--- src/rtl/serial_subtractor_if.sv ---
// Operand/result handshake bundle for the bit-serial subtractor.
// Producer and consumer share one interface; the block is the slave.
interface serial_subtractor_if #(
    parameter int DATA_WIDTH = 4
);
    logic                  in_valid;
    logic                  in_ready;
    logic [DATA_WIDTH-1:0] a;
    logic [DATA_WIDTH-1:0] b;
    logic                  bin;
    logic                  out_valid;
    logic                  out_ready;
    logic [DATA_WIDTH-1:0] diff;
    logic                  bout;

    modport master (
        output in_valid,
        output a,
        output b,
        output bin,
        output out_ready,
        input  in_ready,
        input  out_valid,
        input  diff,
        input  bout
    );

    modport slave (
        input  in_valid,
        input  a,
        input  b,
        input  bin,
        input  out_ready,
        output in_ready,
        output out_valid,
        output diff,
        output bout
    );
endinterface

--- src/rtl/serial_subtractor.sv ---
// Bit-serial ripple subtractor: one full-subtractor cell reused
// over DATA_WIDTH cycles, LSB first, with a registered borrow.
module serial_subtractor #(
    parameter int DATA_WIDTH = 4
) (
    input logic               clk,
    input logic               rst,
    serial_subtractor_if.slave bus
);

    localparam int CW = $clog2(DATA_WIDTH + 1);
    localparam logic [CW-1:0] LAST = CW'(DATA_WIDTH - 1);

    typedef enum logic [1:0] {
        IDLE  = 2'd0,
        SHIFT = 2'd1,
        DONE  = 2'd2
    } state_t;

    state_t                state_q, state_d;
    logic [CW-1:0]         cnt_q, cnt_d;
    logic [DATA_WIDTH-1:0] a_sh_q, a_sh_d;
    logic [DATA_WIDTH-1:0] b_sh_q, b_sh_d;
    logic [DATA_WIDTH-1:0] d_sh_q, d_sh_d;
    logic                  borrow_q, borrow_d;
    logic [DATA_WIDTH-1:0] diff_q, diff_d;
    logic                  bout_q, bout_d;

    logic x_bit;
    logic y_bit;
    logic c_bit;
    logic d_bit;

    // State and datapath registers; reset discards any operation in flight.
    always_ff @(posedge clk or posedge rst) begin
        if (rst) begin
            state_q  <= IDLE;
            cnt_q    <= '0;
            a_sh_q   <= '0;
            b_sh_q   <= '0;
            d_sh_q   <= '0;
            borrow_q <= 1'b0;
            diff_q   <= '0;
            bout_q   <= 1'b0;
        end else begin
            state_q  <= state_d;
            cnt_q    <= cnt_d;
            a_sh_q   <= a_sh_d;
            b_sh_q   <= b_sh_d;
            d_sh_q   <= d_sh_d;
            borrow_q <= borrow_d;
            diff_q   <= diff_d;
            bout_q   <= bout_d;
        end
    end

    // Next-state logic and the single full-subtractor cell.
    always_comb begin
        state_d  = state_q;
        cnt_d    = cnt_q;
        a_sh_d   = a_sh_q;
        b_sh_d   = b_sh_q;
        d_sh_d   = d_sh_q;
        borrow_d = borrow_q;
        diff_d   = diff_q;
        bout_d   = bout_q;

        x_bit = a_sh_q[0];
        y_bit = b_sh_q[0];
        c_bit = borrow_q;
        d_bit = x_bit ^ y_bit ^ c_bit;

        unique case (state_q)
            IDLE: begin
                if (bus.in_valid) begin
                    a_sh_d   = bus.a;
                    b_sh_d   = bus.b;
                    borrow_d = bus.bin;
                    d_sh_d   = '0;
                    cnt_d    = '0;
                    state_d  = SHIFT;
                end
            end
            SHIFT: begin
                borrow_d = (~x_bit & y_bit)
                         | (~(x_bit ^ y_bit) & c_bit);
                a_sh_d   = a_sh_q >> 1;
                b_sh_d   = b_sh_q >> 1;
                // New bit enters at the MSB so the LSB-first
                // stream lands in place after DATA_WIDTH shifts.
                d_sh_d   = (d_sh_q >> 1)
                         | (DATA_WIDTH'(d_bit) << (DATA_WIDTH - 1));
                cnt_d    = cnt_q + CW'(1);
                if (cnt_q == LAST) begin
                    diff_d  = d_sh_d;
                    bout_d  = borrow_d;
                    state_d = DONE;
                end
            end
            DONE: begin
                if (bus.out_ready) begin
                    state_d = IDLE;
                end
            end
            default: begin
                state_d = IDLE;
            end
        endcase
    end

    assign bus.in_ready  = (state_q == IDLE);
    assign bus.out_valid = (state_q == DONE);
    assign bus.diff      = diff_q;
    assign bus.bout      = bout_q;

endmodule

--- src/flat_wrapper.sv ---
// flat-port wrapper written by rule: the top's interface ports become plain ports
module serial_subtractor_flat 
#(
    parameter int DATA_WIDTH = 4
)
  (clk, rst, bus_in_valid, bus_a, bus_b, bus_bin, bus_out_ready, bus_in_ready, bus_out_valid, bus_diff, bus_bout);
  serial_subtractor_if #(.DATA_WIDTH(DATA_WIDTH)) bus_i ();
  input logic clk;
  input logic rst;
  input wire logic [$bits(bus_i.in_valid)-1:0] bus_in_valid;
  input wire logic [$bits(bus_i.a)-1:0] bus_a;
  input wire logic [$bits(bus_i.b)-1:0] bus_b;
  input wire logic [$bits(bus_i.bin)-1:0] bus_bin;
  input wire logic [$bits(bus_i.out_ready)-1:0] bus_out_ready;
  output wire logic [$bits(bus_i.in_ready)-1:0] bus_in_ready;
  output wire logic [$bits(bus_i.out_valid)-1:0] bus_out_valid;
  output wire logic [$bits(bus_i.diff)-1:0] bus_diff;
  output wire logic [$bits(bus_i.bout)-1:0] bus_bout;
  assign bus_i.in_valid = bus_in_valid;
  assign bus_i.a = bus_a;
  assign bus_i.b = bus_b;
  assign bus_i.bin = bus_bin;
  assign bus_i.out_ready = bus_out_ready;
  assign bus_in_ready = bus_i.in_ready;
  assign bus_out_valid = bus_i.out_valid;
  assign bus_diff = bus_i.diff;
  assign bus_bout = bus_i.bout;
  serial_subtractor #(.DATA_WIDTH(DATA_WIDTH)) u_core (.clk(clk), .rst(rst), .bus(bus_i));
endmodule
--- config.mk ---
export PLATFORM = asap7
export DESIGN_NAME = serial_subtractor_flat
export DESIGN_NICKNAME = d
export VERILOG_FILES = /design/src/rtl/serial_subtractor_if.sv /design/src/rtl/serial_subtractor.sv /design/src/flat_wrapper.sv
export SDC_FILE = /design/constraint.sdc
export NUM_CORES = 1
export LEC_CHECK = 0
export ABC_AREA = 1
export BUFFER_PORTS_ARGS = -buffer_cell BUFx2_ASAP7_75t_R
export CORE_MARGIN = 1.2
export CORE_UTILIZATION = 51
export CORNER = TC
export DETAILED_ROUTE_END_ITERATION = 8
export GPL_ROUTABILITY_DRIVEN = 0
export PLACE_DENSITY = 0.76
export SYNTH_ARGS = -nofsm -noshare
export SYNTH_HDL_FRONTEND = slang
export SYNTH_SLANG_ARGS = --single-unit
--- constraint.sdc ---
# times in ps, capacitances in fF
create_clock -name clk -period 210 [get_ports clk]
set_clock_uncertainty 20 [all_clocks]
set_input_delay 52.5 -clock clk [delete_from_list [all_inputs] [get_ports clk]]
set_output_delay 52.5 -clock clk [all_outputs]
set_load 2 [all_outputs]
--- asap7_excerpts/config.mk ---
# Some lines of asap7/config.mk
# A value set with ?= is a default, which the design's own settings replace.
export DONT_USE_CELLS          = *x1p*_ASAP7* *xp*_ASAP7*
export DONT_USE_CELLS          += SDF* ICG*
export IO_PLACER_H             ?= M4
export IO_PLACER_V             ?= M5
export PLACE_DENSITY ?= 0.60
export MIN_ROUTING_LAYER       ?= M2
export MIN_CLK_ROUTING_LAYER   ?= M4
export MAX_ROUTING_LAYER       ?= M7
--- asap7_excerpts/tech.lef ---
# Some lines of asap7/lef/asap7_tech_1x_201209.lef
LAYER M1
  TYPE ROUTING ;
  DIRECTION VERTICAL ;
  PITCH 0.036 ;
  WIDTH 0.018 ;
END M1
LAYER M2
  TYPE ROUTING ;
  DIRECTION HORIZONTAL ;
  WIDTH 0.018 ;
  PITCH 0.045 0.036 ;
END M2
LAYER M3
  TYPE ROUTING ;
  DIRECTION VERTICAL ;
  PITCH 0.036 ;
  WIDTH 0.018 ;
END M3
LAYER M4
  TYPE ROUTING ;
  DIRECTION HORIZONTAL ;
  PITCH 0.048 ;
  WIDTH 0.024 ;
END M4
LAYER M5
  TYPE ROUTING ;
  DIRECTION VERTICAL ;
  PITCH 0.048 ;
  WIDTH 0.024 ;
END M5
LAYER M6
  TYPE ROUTING ;
  DIRECTION HORIZONTAL ;
  PITCH 0.064 ;
  WIDTH 0.032 ;
END M6
LAYER M7
  TYPE ROUTING ;
  DIRECTION VERTICAL ;
  PITCH 0.064 ;
  WIDTH 0.032 ;
  TYPE ROUTING ;
  DIRECTION VERTICAL ;
END M7
# Some lines of asap7/lef/asap7sc7p5t_28_R_1x_220121a.lef
SITE asap7sc7p5t
  CLASS CORE ;
  SIZE 0.054 BY 0.270 ;
END asap7sc7p5t
--- asap7_excerpts/setRC.tcl ---
# Some lines of asap7/setRC.tcl
# Resistance in kohm and capacitance in fF, per um of wire. Final timing uses extracted values instead.
set_layer_rc -layer M2 -resistance 4.62311E-02 -capacitance 1.84542E-01
set_layer_rc -layer M3 -resistance 3.63251E-02 -capacitance 1.53955E-01
set_layer_rc -layer M4 -resistance 2.03083E-02 -capacitance 1.89434E-01
set_layer_rc -layer M5 -resistance 1.93005E-02 -capacitance 1.71593E-01
set_layer_rc -layer M6 -resistance 1.18619E-02 -capacitance 1.76146E-01
set_layer_rc -layer M7 -resistance 1.25311E-02 -capacitance 1.47030E-01
set_wire_rc -signal -resistance 3.23151E-02 -capacitance 1.73323E-01
set_wire_rc -clock -resistance 5.13971E-02 -capacitance 1.44549E-01
--- asap7_excerpts/cells.lib ---
/* Parts of the Liberty data used for synthesis and timing (excerpt, values as in the source). It
   holds, for a selection of cell families, the type with the most total area after synthesis. Some
   cells of the worst setup path after synthesis are included. Some of that path's arcs have their
   delay table, with only the index points near the path's slews and loads. Where several tables fit
   an arc's edges, the slowest sets its delay; tables that set no delay on this path are left out.
   Units and nominal conditions, the same in each file, are given once. Everything else is left out.
   */
/* asap7/lib/NLDM/asap7sc7p5t_AO_RVT_TT_nldm_211120.lib.gz */
library (asap7sc7p5t_AO_RVT_TT_nldm_211120) {
  delay_model : table_lookup;
  capacitive_load_unit (1,ff);
  leakage_power_unit : "1pW";
  time_unit : "1ps";
  voltage_unit : "1V";
  nom_temperature : 25;
  nom_voltage : 0.7;
  operating_conditions (PVT_0P7V_25C) {
    process : 1;
    temperature : 25;
    voltage : 0.7;
  }
  lu_table_template (delay_template_7x7_x1) {
    variable_1 : input_net_transition;
    variable_2 : total_output_net_capacitance;
  }
  cell (AOI21x1_ASAP7_75t_R) {
    area : 0.11664;
    pin (Y) {
      direction : output;
      function : "(!A1 * !B) + (!A2 * !B)";
      max_capacitance : 23.04;
      timing () {
        related_pin : "B";
        timing_sense : negative_unate;
        timing_type : combinational;
        when : "(A1 * !A2)";
        cell_rise (delay_template_7x7_x1) {
          index_1 ("5, 10");
          index_2 ("0.36, 0.72, 1.44");
          values ( \
            "8.80199, 10.2761, 13.1697", \
            "10.3047, 11.7541, 14.7002" \
          );
        }
      }
    }
    pin (A1) {
      direction : input;
      capacitance : 1.11252;
    }
    pin (A2) {
      direction : input;
      capacitance : 0.963289;
    }
    pin (B) {
      direction : input;
      capacitance : 1.13437;
    }
  }
}
/* asap7/lib/NLDM/asap7sc7p5t_INVBUF_RVT_TT_nldm_220122.lib.gz */
library (asap7sc7p5t_INVBUF_RVT_TT_nldm_211120) {
  lu_table_template (delay_template_7x7_x1) {
    variable_1 : input_net_transition;
    variable_2 : total_output_net_capacitance;
  }
  cell (BUFx12f_ASAP7_75t_R) {
    area : 0.26244;
    pin (Y) {
      direction : output;
      function : "A";
      max_capacitance : 368.64;
      timing () {
        related_pin : "A";
        timing_sense : positive_unate;
        timing_type : combinational;
        cell_fall (delay_template_7x7_x1) {
          index_1 ("20, 40");
          index_2 ("11.52, 23.04");
          values ( \
            "23.9807, 27.9103", \
            "30.0249, 34.0631" \
          );
        }
      }
    }
    pin (A) {
      direction : input;
      capacitance : 2.34288;
    }
  }
  cell (INVx1_ASAP7_75t_R) {
    area : 0.04374;
    leakage_power () {
      value : 51.1588;
    }
    pin (Y) {
      direction : output;
      function : "!A";
      max_capacitance : 46.08;
    }
    pin (A) {
      direction : input;
      capacitance : 0.619928;
    }
  }
  cell (INVx8_ASAP7_75t_R) {
    area : 0.1458;
    pin (Y) {
      direction : output;
      function : "!A";
      max_capacitance : 368.64;
      timing () {
        related_pin : "A";
        timing_sense : negative_unate;
        timing_type : combinational;
        cell_rise (delay_template_7x7_x1) {
          index_1 ("5, 10, 20, 40");
          index_2 ("5.76, 11.52");
          values ( \
            "6.83401, 9.82916", \
            "8.65449, 11.6337", \
            "11.387, 15.2391", \
            "15.2626, 20.4394" \
          );
        }
      }
    }
    pin (A) {
      direction : input;
      capacitance : 4.61057;
    }
  }
}
/* asap7/lib/NLDM/asap7sc7p5t_OA_RVT_TT_nldm_211120.lib.gz */
library (asap7sc7p5t_OA_RVT_TT_nldm_211120) {
  lu_table_template (delay_template_7x7_x1) {
    variable_1 : input_net_transition;
    variable_2 : total_output_net_capacitance;
  }
  cell (OAI21x1_ASAP7_75t_R) {
    area : 0.11664;
    leakage_power () {
      value : 140.085;
    }
    pin (Y) {
      direction : output;
      function : "(!A1 * !A2) + (!B)";
      max_capacitance : 46.08;
      timing () {
        related_pin : "A2";
        timing_sense : negative_unate;
        timing_type : combinational;
        cell_fall (delay_template_7x7_x1) {
          index_1 ("10, 20");
          index_2 ("0.72, 1.44, 2.88");
          values ( \
            "9.15038, 11.2579, 15.4091", \
            "11.1191, 13.4981, 17.8524" \
          );
        }
      }
    }
    pin (A1) {
      direction : input;
      capacitance : 1.1124;
    }
    pin (A2) {
      direction : input;
      capacitance : 0.952497;
    }
    pin (B) {
      direction : input;
      capacitance : 1.25069;
    }
  }
}
/* asap7/lib/NLDM/asap7sc7p5t_SEQ_RVT_TT_nldm_220123.lib */
library (asap7sc7p5t_SEQ_RVT_TT_nldm_220123) {
  lu_table_template (delay_template_7x7) {
    variable_1 : input_net_transition;
    variable_2 : total_output_net_capacitance;
  }
  cell (DFFASRHQNx1_ASAP7_75t_R) {
    area : 0.37908;
    leakage_power () {
      value : 288.555;
    }
    pin (QN) {
      direction : output;
      function : "IQN";
      max_capacitance : 46.08;
      timing () {
        related_pin : "CLK";
        timing_sense : non_unate;
        timing_type : rising_edge;
        cell_fall (delay_template_7x7) {
          index_1 ("5, 10");
          index_2 ("1.44, 2.88");
          values ( \
            "58.133, 67.2161", \
            "59.8579, 68.9454" \
          );
        }
      }
    }
    pin (CLK) {
      direction : input;
      capacitance : 0.462899;
    }
    pin (D) {
      direction : input;
      capacitance : 0.561679;
    }
    pin (RESETN) {
      direction : input;
      capacitance : 0.73979;
    }
    pin (SETN) {
      direction : input;
      capacitance : 1.07945;
    }
    ff (IQN,IQNN) {
      clear : "!SETN";
      clocked_on : "CLK";
      next_state : "!D";
      preset : "!RESETN";
    }
  }
}
/* asap7/lib/NLDM/asap7sc7p5t_SIMPLE_RVT_TT_nldm_211120.lib.gz */
library (asap7sc7p5t_SIMPLE_RVT_TT_nldm_211120) {
  cell (NAND2x1_ASAP7_75t_R) {
    area : 0.08748;
    leakage_power () {
      value : 91.2355;
    }
    pin (Y) {
      direction : output;
      function : "(!A) + (!B)";
      max_capacitance : 46.08;
    }
    pin (A) {
      direction : input;
      capacitance : 0.990183;
    }
    pin (B) {
      direction : input;
      capacitance : 0.990331;
    }
  }
}
## Yosys cells after proc, flatten, opt, wreduce, memory -nomap -nowiden

Cells that the tools add are included.

- Add/subtract/negate cells: 1
- Multipliers: 0
- Div/mod/pow operators: 0
- $lt $le $gt $ge: 0
- Eq/ne operators: 6
- Shifts and indexed selects: 0
- Mux-type cells: 14
- Bitwise logic cells: 8
- Reductions and logical operators: 5

Operators with widths:

| operator | number |
|---|---|
| 4-bit one-hot mux with 2 select lines | 3 |
| 4-bit 2-to-1 mux | 3 |
| 2-bit 2-to-1 mux | 3 |
| 2-bit one-hot mux with 3 select lines | 1 |
| 3-bit one-hot mux with 2 select lines | 1 |
| 2-bit inequality test, second input constant | 2 |
| 3-bit by 4-bit bitwise OR with 4-bit output | 1 |
| 2-bit AND reduction | 2 |
| 3-bit by 1-bit adder with 3-bit output, second input constant | 1 |
| 3-bit by 2-bit equality test with 1-bit output, second input constant | 1 |
| 3-bit 2-to-1 mux | 1 |
| 3-bit AND reduction | 1 |
| 1-bit AND | 2 |
| 2-bit by 1-bit equality test with 1-bit output, second input constant | 1 |
| 2-bit equality test, second input constant | 1 |
| 2-bit zero test | 1 |
| 2-bit by 1-bit inequality test with 1-bit output, second input constant | 1 |
| 1-bit inverter | 2 |
| 1-bit one-hot mux with 2 select lines | 1 |
| 2-bit nonzero test | 1 |
| 1-bit XOR | 2 |
| 1-bit 2-to-1 mux | 1 |
| 1-bit bitwise OR | 1 |

- Register bits after elaboration: 23
- Latch bits: 0
- Bits in writable memories: 0
- ROM bits: 0
- Input bits: 13
- Memories: 0

## Depth between registers and ports, before layout

- Depth after elaboration: 5
- Gate-level depth with buffers: 7
- Depth with buffers taken out: 5

## Worst setup path after synthesis

No wires, ideal clock.

- Path type: reg2reg
- Start: register u_core.state_q[0]
- End: register u_core.a_sh_q[0]
- Arrival time: 179.7 ps
- Slack: -12.3 ps
- Cell stages (with the launch flop): 7
- Clock period less this slack: 222.3 ps
- Path through: DFFASRHQNx1 -> BUFx12f -> INVx8 -> OAI21x1 -> BUFx3 -> AND2x2 -> AOI21x1

- Cells in the longest elaborated chain, start to end: 3

RTL lines:

| element | line | RTL |
|---|---|---|
| from (decl) | serial_subtractor.sv:20 | `state_t state_q, state_d;` |
| from (signal assigned) | serial_subtractor.sv:46 | `state_q <= state_d;` |
| 2-bit by 1-bit equality test with 1-bit output / 2-bit zero test (equally long branches) | serial_subtractor.sv:73 | `unique case (state_q)` |
| 2-bit nonzero test (no line) / 2-bit inequality test (equally long branches) | n/a |  |
| 2-bit AND reduction (no line) | n/a |  |
| to (signal assigned) | serial_subtractor.sv:48 | `a_sh_q <= a_sh_d;` |
| to (decl) | serial_subtractor.sv:22 | `logic [DATA_WIDTH-1:0] a_sh_q, a_sh_d;` |

Several ways; a longest one is shown, not always the timed one.
A chain may end at the register's enable or synchronous reset.

## Worst setup path in the final report

- Start: register u_core.state_q[1]
- End: output port bus_in_ready

- Cells in the longest elaborated chain, start to end: 1

RTL lines:

| element | line | RTL |
|---|---|---|
| 2-bit zero test | serial_subtractor.sv:111 | `assign bus.in_ready = (state_q == IDLE);` |
| to (decl) | flat_wrapper.sv:15 | `output wire logic [$bits(bus_i.in_ready)-1:0] bus_in_ready;` |

Every way passes these cells.

## Cells and area after synthesis, for the excerpt's cell types

Instances and area:

| library cell | number | area (um^2) |
|---|---|---|
| DFFASRHQNx1 | 22 | 8.340 |
| OAI21x1 | 25 | 2.916 |
| NAND2x1 | 15 | 1.312 |
| INVx1 | 29 | 1.268 |
| BUFx12f | 3 | 0.787 |
| AOI21x1 | 3 | 0.350 |
| INVx8 | 1 | 0.146 |
| other types (15) | 31 | 3.280 |
| all cells | 129 | 18.400 |

## Worst setup path after synthesis, arc by arc

No wires, ideal clock.

- Path type: reg2reg
- Clock arrival at the launching flip-flop: 0.0 ps

Arc by arc:

| library cell | timing arc | edge in and out | input slew (ps) | fanout | load (fF) | arc delay (ps) | output arrival (ps) |
|---|---|---|---|---|---|---|---|
| DFFASRHQNx1 | CLK to QN | rise to fall | 0.0 | 1 | 2.34 | 62.1 | 62.1 |
| BUFx12f | A to Y | fall to fall | 34.3 | 10 | 13.77 | 29.1 | 91.2 |
| INVx8 | A to Y | fall to rise | 14.4 | 6 | 6.15 | 10.1 | 101.2 |
| OAI21x1 | A2 to Y | rise to fall | 11.2 | 3 | 1.88 | 12.8 | 114.1 |
| BUFx3 | A to Y | fall to fall | 17.6 | 10 | 8.29 | 30.0 | 144.0 |
| AND2x2 | B to Y | fall to fall | 23.0 | 1 | 1.13 | 24.7 | 168.7 |
| AOI21x1 | B to Y | fall to rise | 9.6 | 1 | 0.56 | 11.0 | 179.7 |

- Arrival time: 179.7 ps
- Required time: 167.4 ps
- Slack: -12.3 ps

==> metrics.cfg <==
[yosys]
synth_sequential_area_ratio = 0.453
yosysTopAreaCell = DFFASRHQNx1_ASAP7_75t_R
synth-seq-cells = 22
syn_area_per_cell_um2 = 0.143
post_synth_inst_count = 129
ys_types = 22
yosys-top-cells-area = DFFASRHQNx1_ASAP7_75t_R 45%, OAI21x1_ASAP7_75t_R 16%, NAND2x1_ASAP7_75t_R 7.1%
mappedNetlistArea_um2 = 18.4
yosys_warnings = 1
synthDominantCellAreaShare = 0.453

[setup_path]
startpoint_type = flip-flop
r2r-start = u_core.state_q[0]$_DFFE_PP0P_
endpoint_kind = primary output
r2r_cells = 7
worst-endpoint-arrival_ps = 195
criticalPathCategory = flip-flop to primary output
timing.critical_path.required_ps = 138
worstPathMaxFanout = 3
regToRegEndpoint = u_core.cnt_q[2]$_DFFE_PP0P_
first_element_of_the_critical_path = u_core.state_q[1]$_DFFE_PP0P_
critical_path.endpoint = bus_in_ready
reg2reg_slack_ps = -34

[drt]
vias = 1286
firstDrtPassIters = 2
route.detailed.vias_per_inst = 5.31
postRouteWirelength_um = 336
detailedRoute.firstIterationViolations = 13
drc_violation_count_after_routing = 0
wire_length_per_cell_after_detailed_routing_um = 1.39
postRouteAntennaNets = 0

[die]
ioPinCount = 20
core_area_um2 = 33.7
chipHeight_um = 8.41
fp-row-count = 21
die-width_um = 8.41
floorplan.initialDensity = 0.546
die-area_um2 = 70.7

[global_routing]
global_route.usage.total = 0.0654
overflow = 0
grt_pass1_vias = 1292
grt_max_degree = 23
grt_first_pass_wirelength_um = 580

[finish]
multi_input_area_um2 = 7.99
finalCoreUtilization = 0.748
finalInstanceArea_um2 = 25.2
fill_cells = 163
antenna_cells = 0
areaGrowthSynthToFinish_pct = 36.9
seq_area_um2 = 8.34
finish.net_count = 215
final_layout_size_suffix_gt1_frac = 0.420

[job]
count_of_max_cap_constraint_violations = 0

[clock_network]
cts-root-to-sink-buffers = 2
tritoncts_clock_tree = built
ctsRootBufferMaster = BUFx2_ASAP7_75t_R
number_of_buffers_inserted_during_clock_tree_synthesis = 3
clk_latency_ps = 51
clkSinkCount = 22
clk_pin_slew_ps = 43
cts.htree.levels = 1

[placed_design]
detailed_place.area_um2 = 22.6
buffer_ports.inserted = 19
dp_hpwl_um = 253

[timing]
final_critical_path_share_of_the_clock_period = 1.27
achievable-frequency_mhz = 3740
worst_slew_margin_rel = 0.782
worst_slew_pin_slew_ps = 69.7
timing_max_transition_violations_final = 0
postLayoutSetupSlackWorst_ps = -57.4
post-route-min-period_ps = 267
hold_viol = 0
final_setup_violations = 29
grt_setup_unrepaired = yes

[pwr]
ir_worst_vdd_uv = 9930
power_per_cell_area_nw_per_um2 = 35400
power.leakage_uw = 0.0184

[run_status]
outcome = finished, violations left
failing_checks = negative setup slack

[min_path]
worst_hold_path_type = input pin to asynchronous set/reset pin

## cells in the mapped netlist
cell                     number
AOI21x1_ASAP7_75t_R           3
OR3x1_ASAP7_75t_R             1
AND3x1_ASAP7_75t_R            1
DFFASRHQNx1_ASAP7_75t_R      22
NOR3x1_ASAP7_75t_R            2
AO21x1_ASAP7_75t_R            2
AO21x2_ASAP7_75t_R            1
INVx2_ASAP7_75t_R             1
OAI21x1_ASAP7_75t_R          25
BUFx3_ASAP7_75t_R             3
NOR2x1_ASAP7_75t_R            6
BUFx12f_ASAP7_75t_R           3
INVx1_ASAP7_75t_R            29
OA21x2_ASAP7_75t_R            3
NAND2x1_ASAP7_75t_R          15
TIEHIx1_ASAP7_75t_R           1
AO22x1_ASAP7_75t_R            2
INVx8_ASAP7_75t_R             1
FAx1_ASAP7_75t_R              1
AND2x2_ASAP7_75t_R            3
NOR2x2_ASAP7_75t_R            2
NAND2x2_ASAP7_75t_R           2
## power breakdown
part	switching, uW	internal (uW)
logic	318	283
registers	32.3	201
clock network	40.8	16.9
## how the worst min path moves through the flow
stage	end	slack (ps)
2_1_floorplan	u_core.bus.diff[1]$_DFFE_PP0P_	35
3_3_place_gp	u_core.bus.diff[3]$_DFFE_PP0P_	36
3_5_place_dp	u_core.bus.diff[2]$_DFFE_PP0P_	37
4_1_cts	u_core.borrow_q$_DFFE_PP0P_	3
5_1_grt	u_core.state_q[1]$_DFFE_PP0P_	2
6_report	u_core.borrow_q$_DFFE_PP0P_	0.9
## critical path, cell delays in order (launching register included)
cell                     delay [ps]
DFFASRHQNx1_ASAP7_75t_R          74
BUFx3_ASAP7_75t_R                26
NAND2x1_ASAP7_75t_R              10
INVx1_ASAP7_75t_R                12
BUFx3_ASAP7_75t_R                21
## final cells by class
| cell class | instances | share of cell area |
|---|---|---|
| clock buffer | 3 | 0.00868 |
| clock inverter | 1 | 0.00289 |
| inverter | 31 | 0.0619 |
| multi-input combinational | 69 | 0.317 |
| sequential | 22 | 0.331 |
| tap | 42 | 0.0486 |
| tie | 22 | 0.0382 |
| timing repair buffer | 52 | 0.192 |
## kinds of logic (layout without fill, tap and decap cells)
| group | count (synthesis) | after routing | synth area share |
|---|---|---|---|
| buffers and inverters | 37 | 87 | 0.137 |
| adder cells (fa/ha/maj) | 1 | 1 | 0.0111 |
| other | 1 | 22 | 0.00238 |
| AO/OA/AOI/OAI | 36 | 36 | 0.223 |
| AND/OR/NAND/NOR | 32 | 32 | 0.173 |
| flip-flops | 22 | 22 | 0.453 |
## repair_timing
item / in CTS / in global routing
endpoints found under the setup margin: 29 / 29
hold buffers: 1 / 0
gates cloned: 1 / 0
pin swaps: 16 / 6
resized for setup: 27 / 4
hold endpoints to repair: 1 / 0
setup buffers: 9 / 3
## cells in the final DEF, fill, tap and decap left out, types with 3 or more instances in the layout
master,synthesis,final
AND2x2_ASAP7_75t_R,3,3
AOI21x1_ASAP7_75t_R,3,3
BUFx2_ASAP7_75t_R,0,16
BUFx3_ASAP7_75t_R,3,31
BUFx6f_ASAP7_75t_R,0,8
DFFASRHQNx1_ASAP7_75t_R,22,22
INVx1_ASAP7_75t_R,29,24
INVx2_ASAP7_75t_R,1,5
NAND2x1_ASAP7_75t_R,15,9
NAND2x2_ASAP7_75t_R,2,8
NOR2x1_ASAP7_75t_R,6,4
NOR2x2_ASAP7_75t_R,2,4
OA21x2_ASAP7_75t_R,3,3
OAI21x1_ASAP7_75t_R,25,25
TIEHIx1_ASAP7_75t_R,1,22
## registers in the layout, summed over array words and instances (netlist names)
signal,count
u_core.a_sh_q,4
u_core.b_sh_q,4
u_core.bus.diff,4
u_core.cnt_q,3
u_core.d_sh_q,3
u_core.state_q,2
u_core.borrow_q,1
u_core.bus.bout,1
## metal layers
metal	global-route usage	vias up	wire length, um
M1	-	508	-
M6	0	0	0
M7	0	-	0
M3	0.138	63	178
M4	0.0155	15	21
M2	0.140	700	121
M5	0.0255	0	14
## stage by stage
step,TNS (ps),instances,setup slack (ps),total power [uW],hold slack (ps)
after floorplan,-34.7,150,-10.4,645,34.7
after global placement,-277,224,-20.8,710,36.2
after detailed placement,-359,224,-24.5,720,36.8
after CTS,-619,239,-56.8,867,2.81
after global routing,-927,242,-66.3,931,2.05
final,-691,242,-57.4,892,0.853
Power figures use the tool's default switching activity.
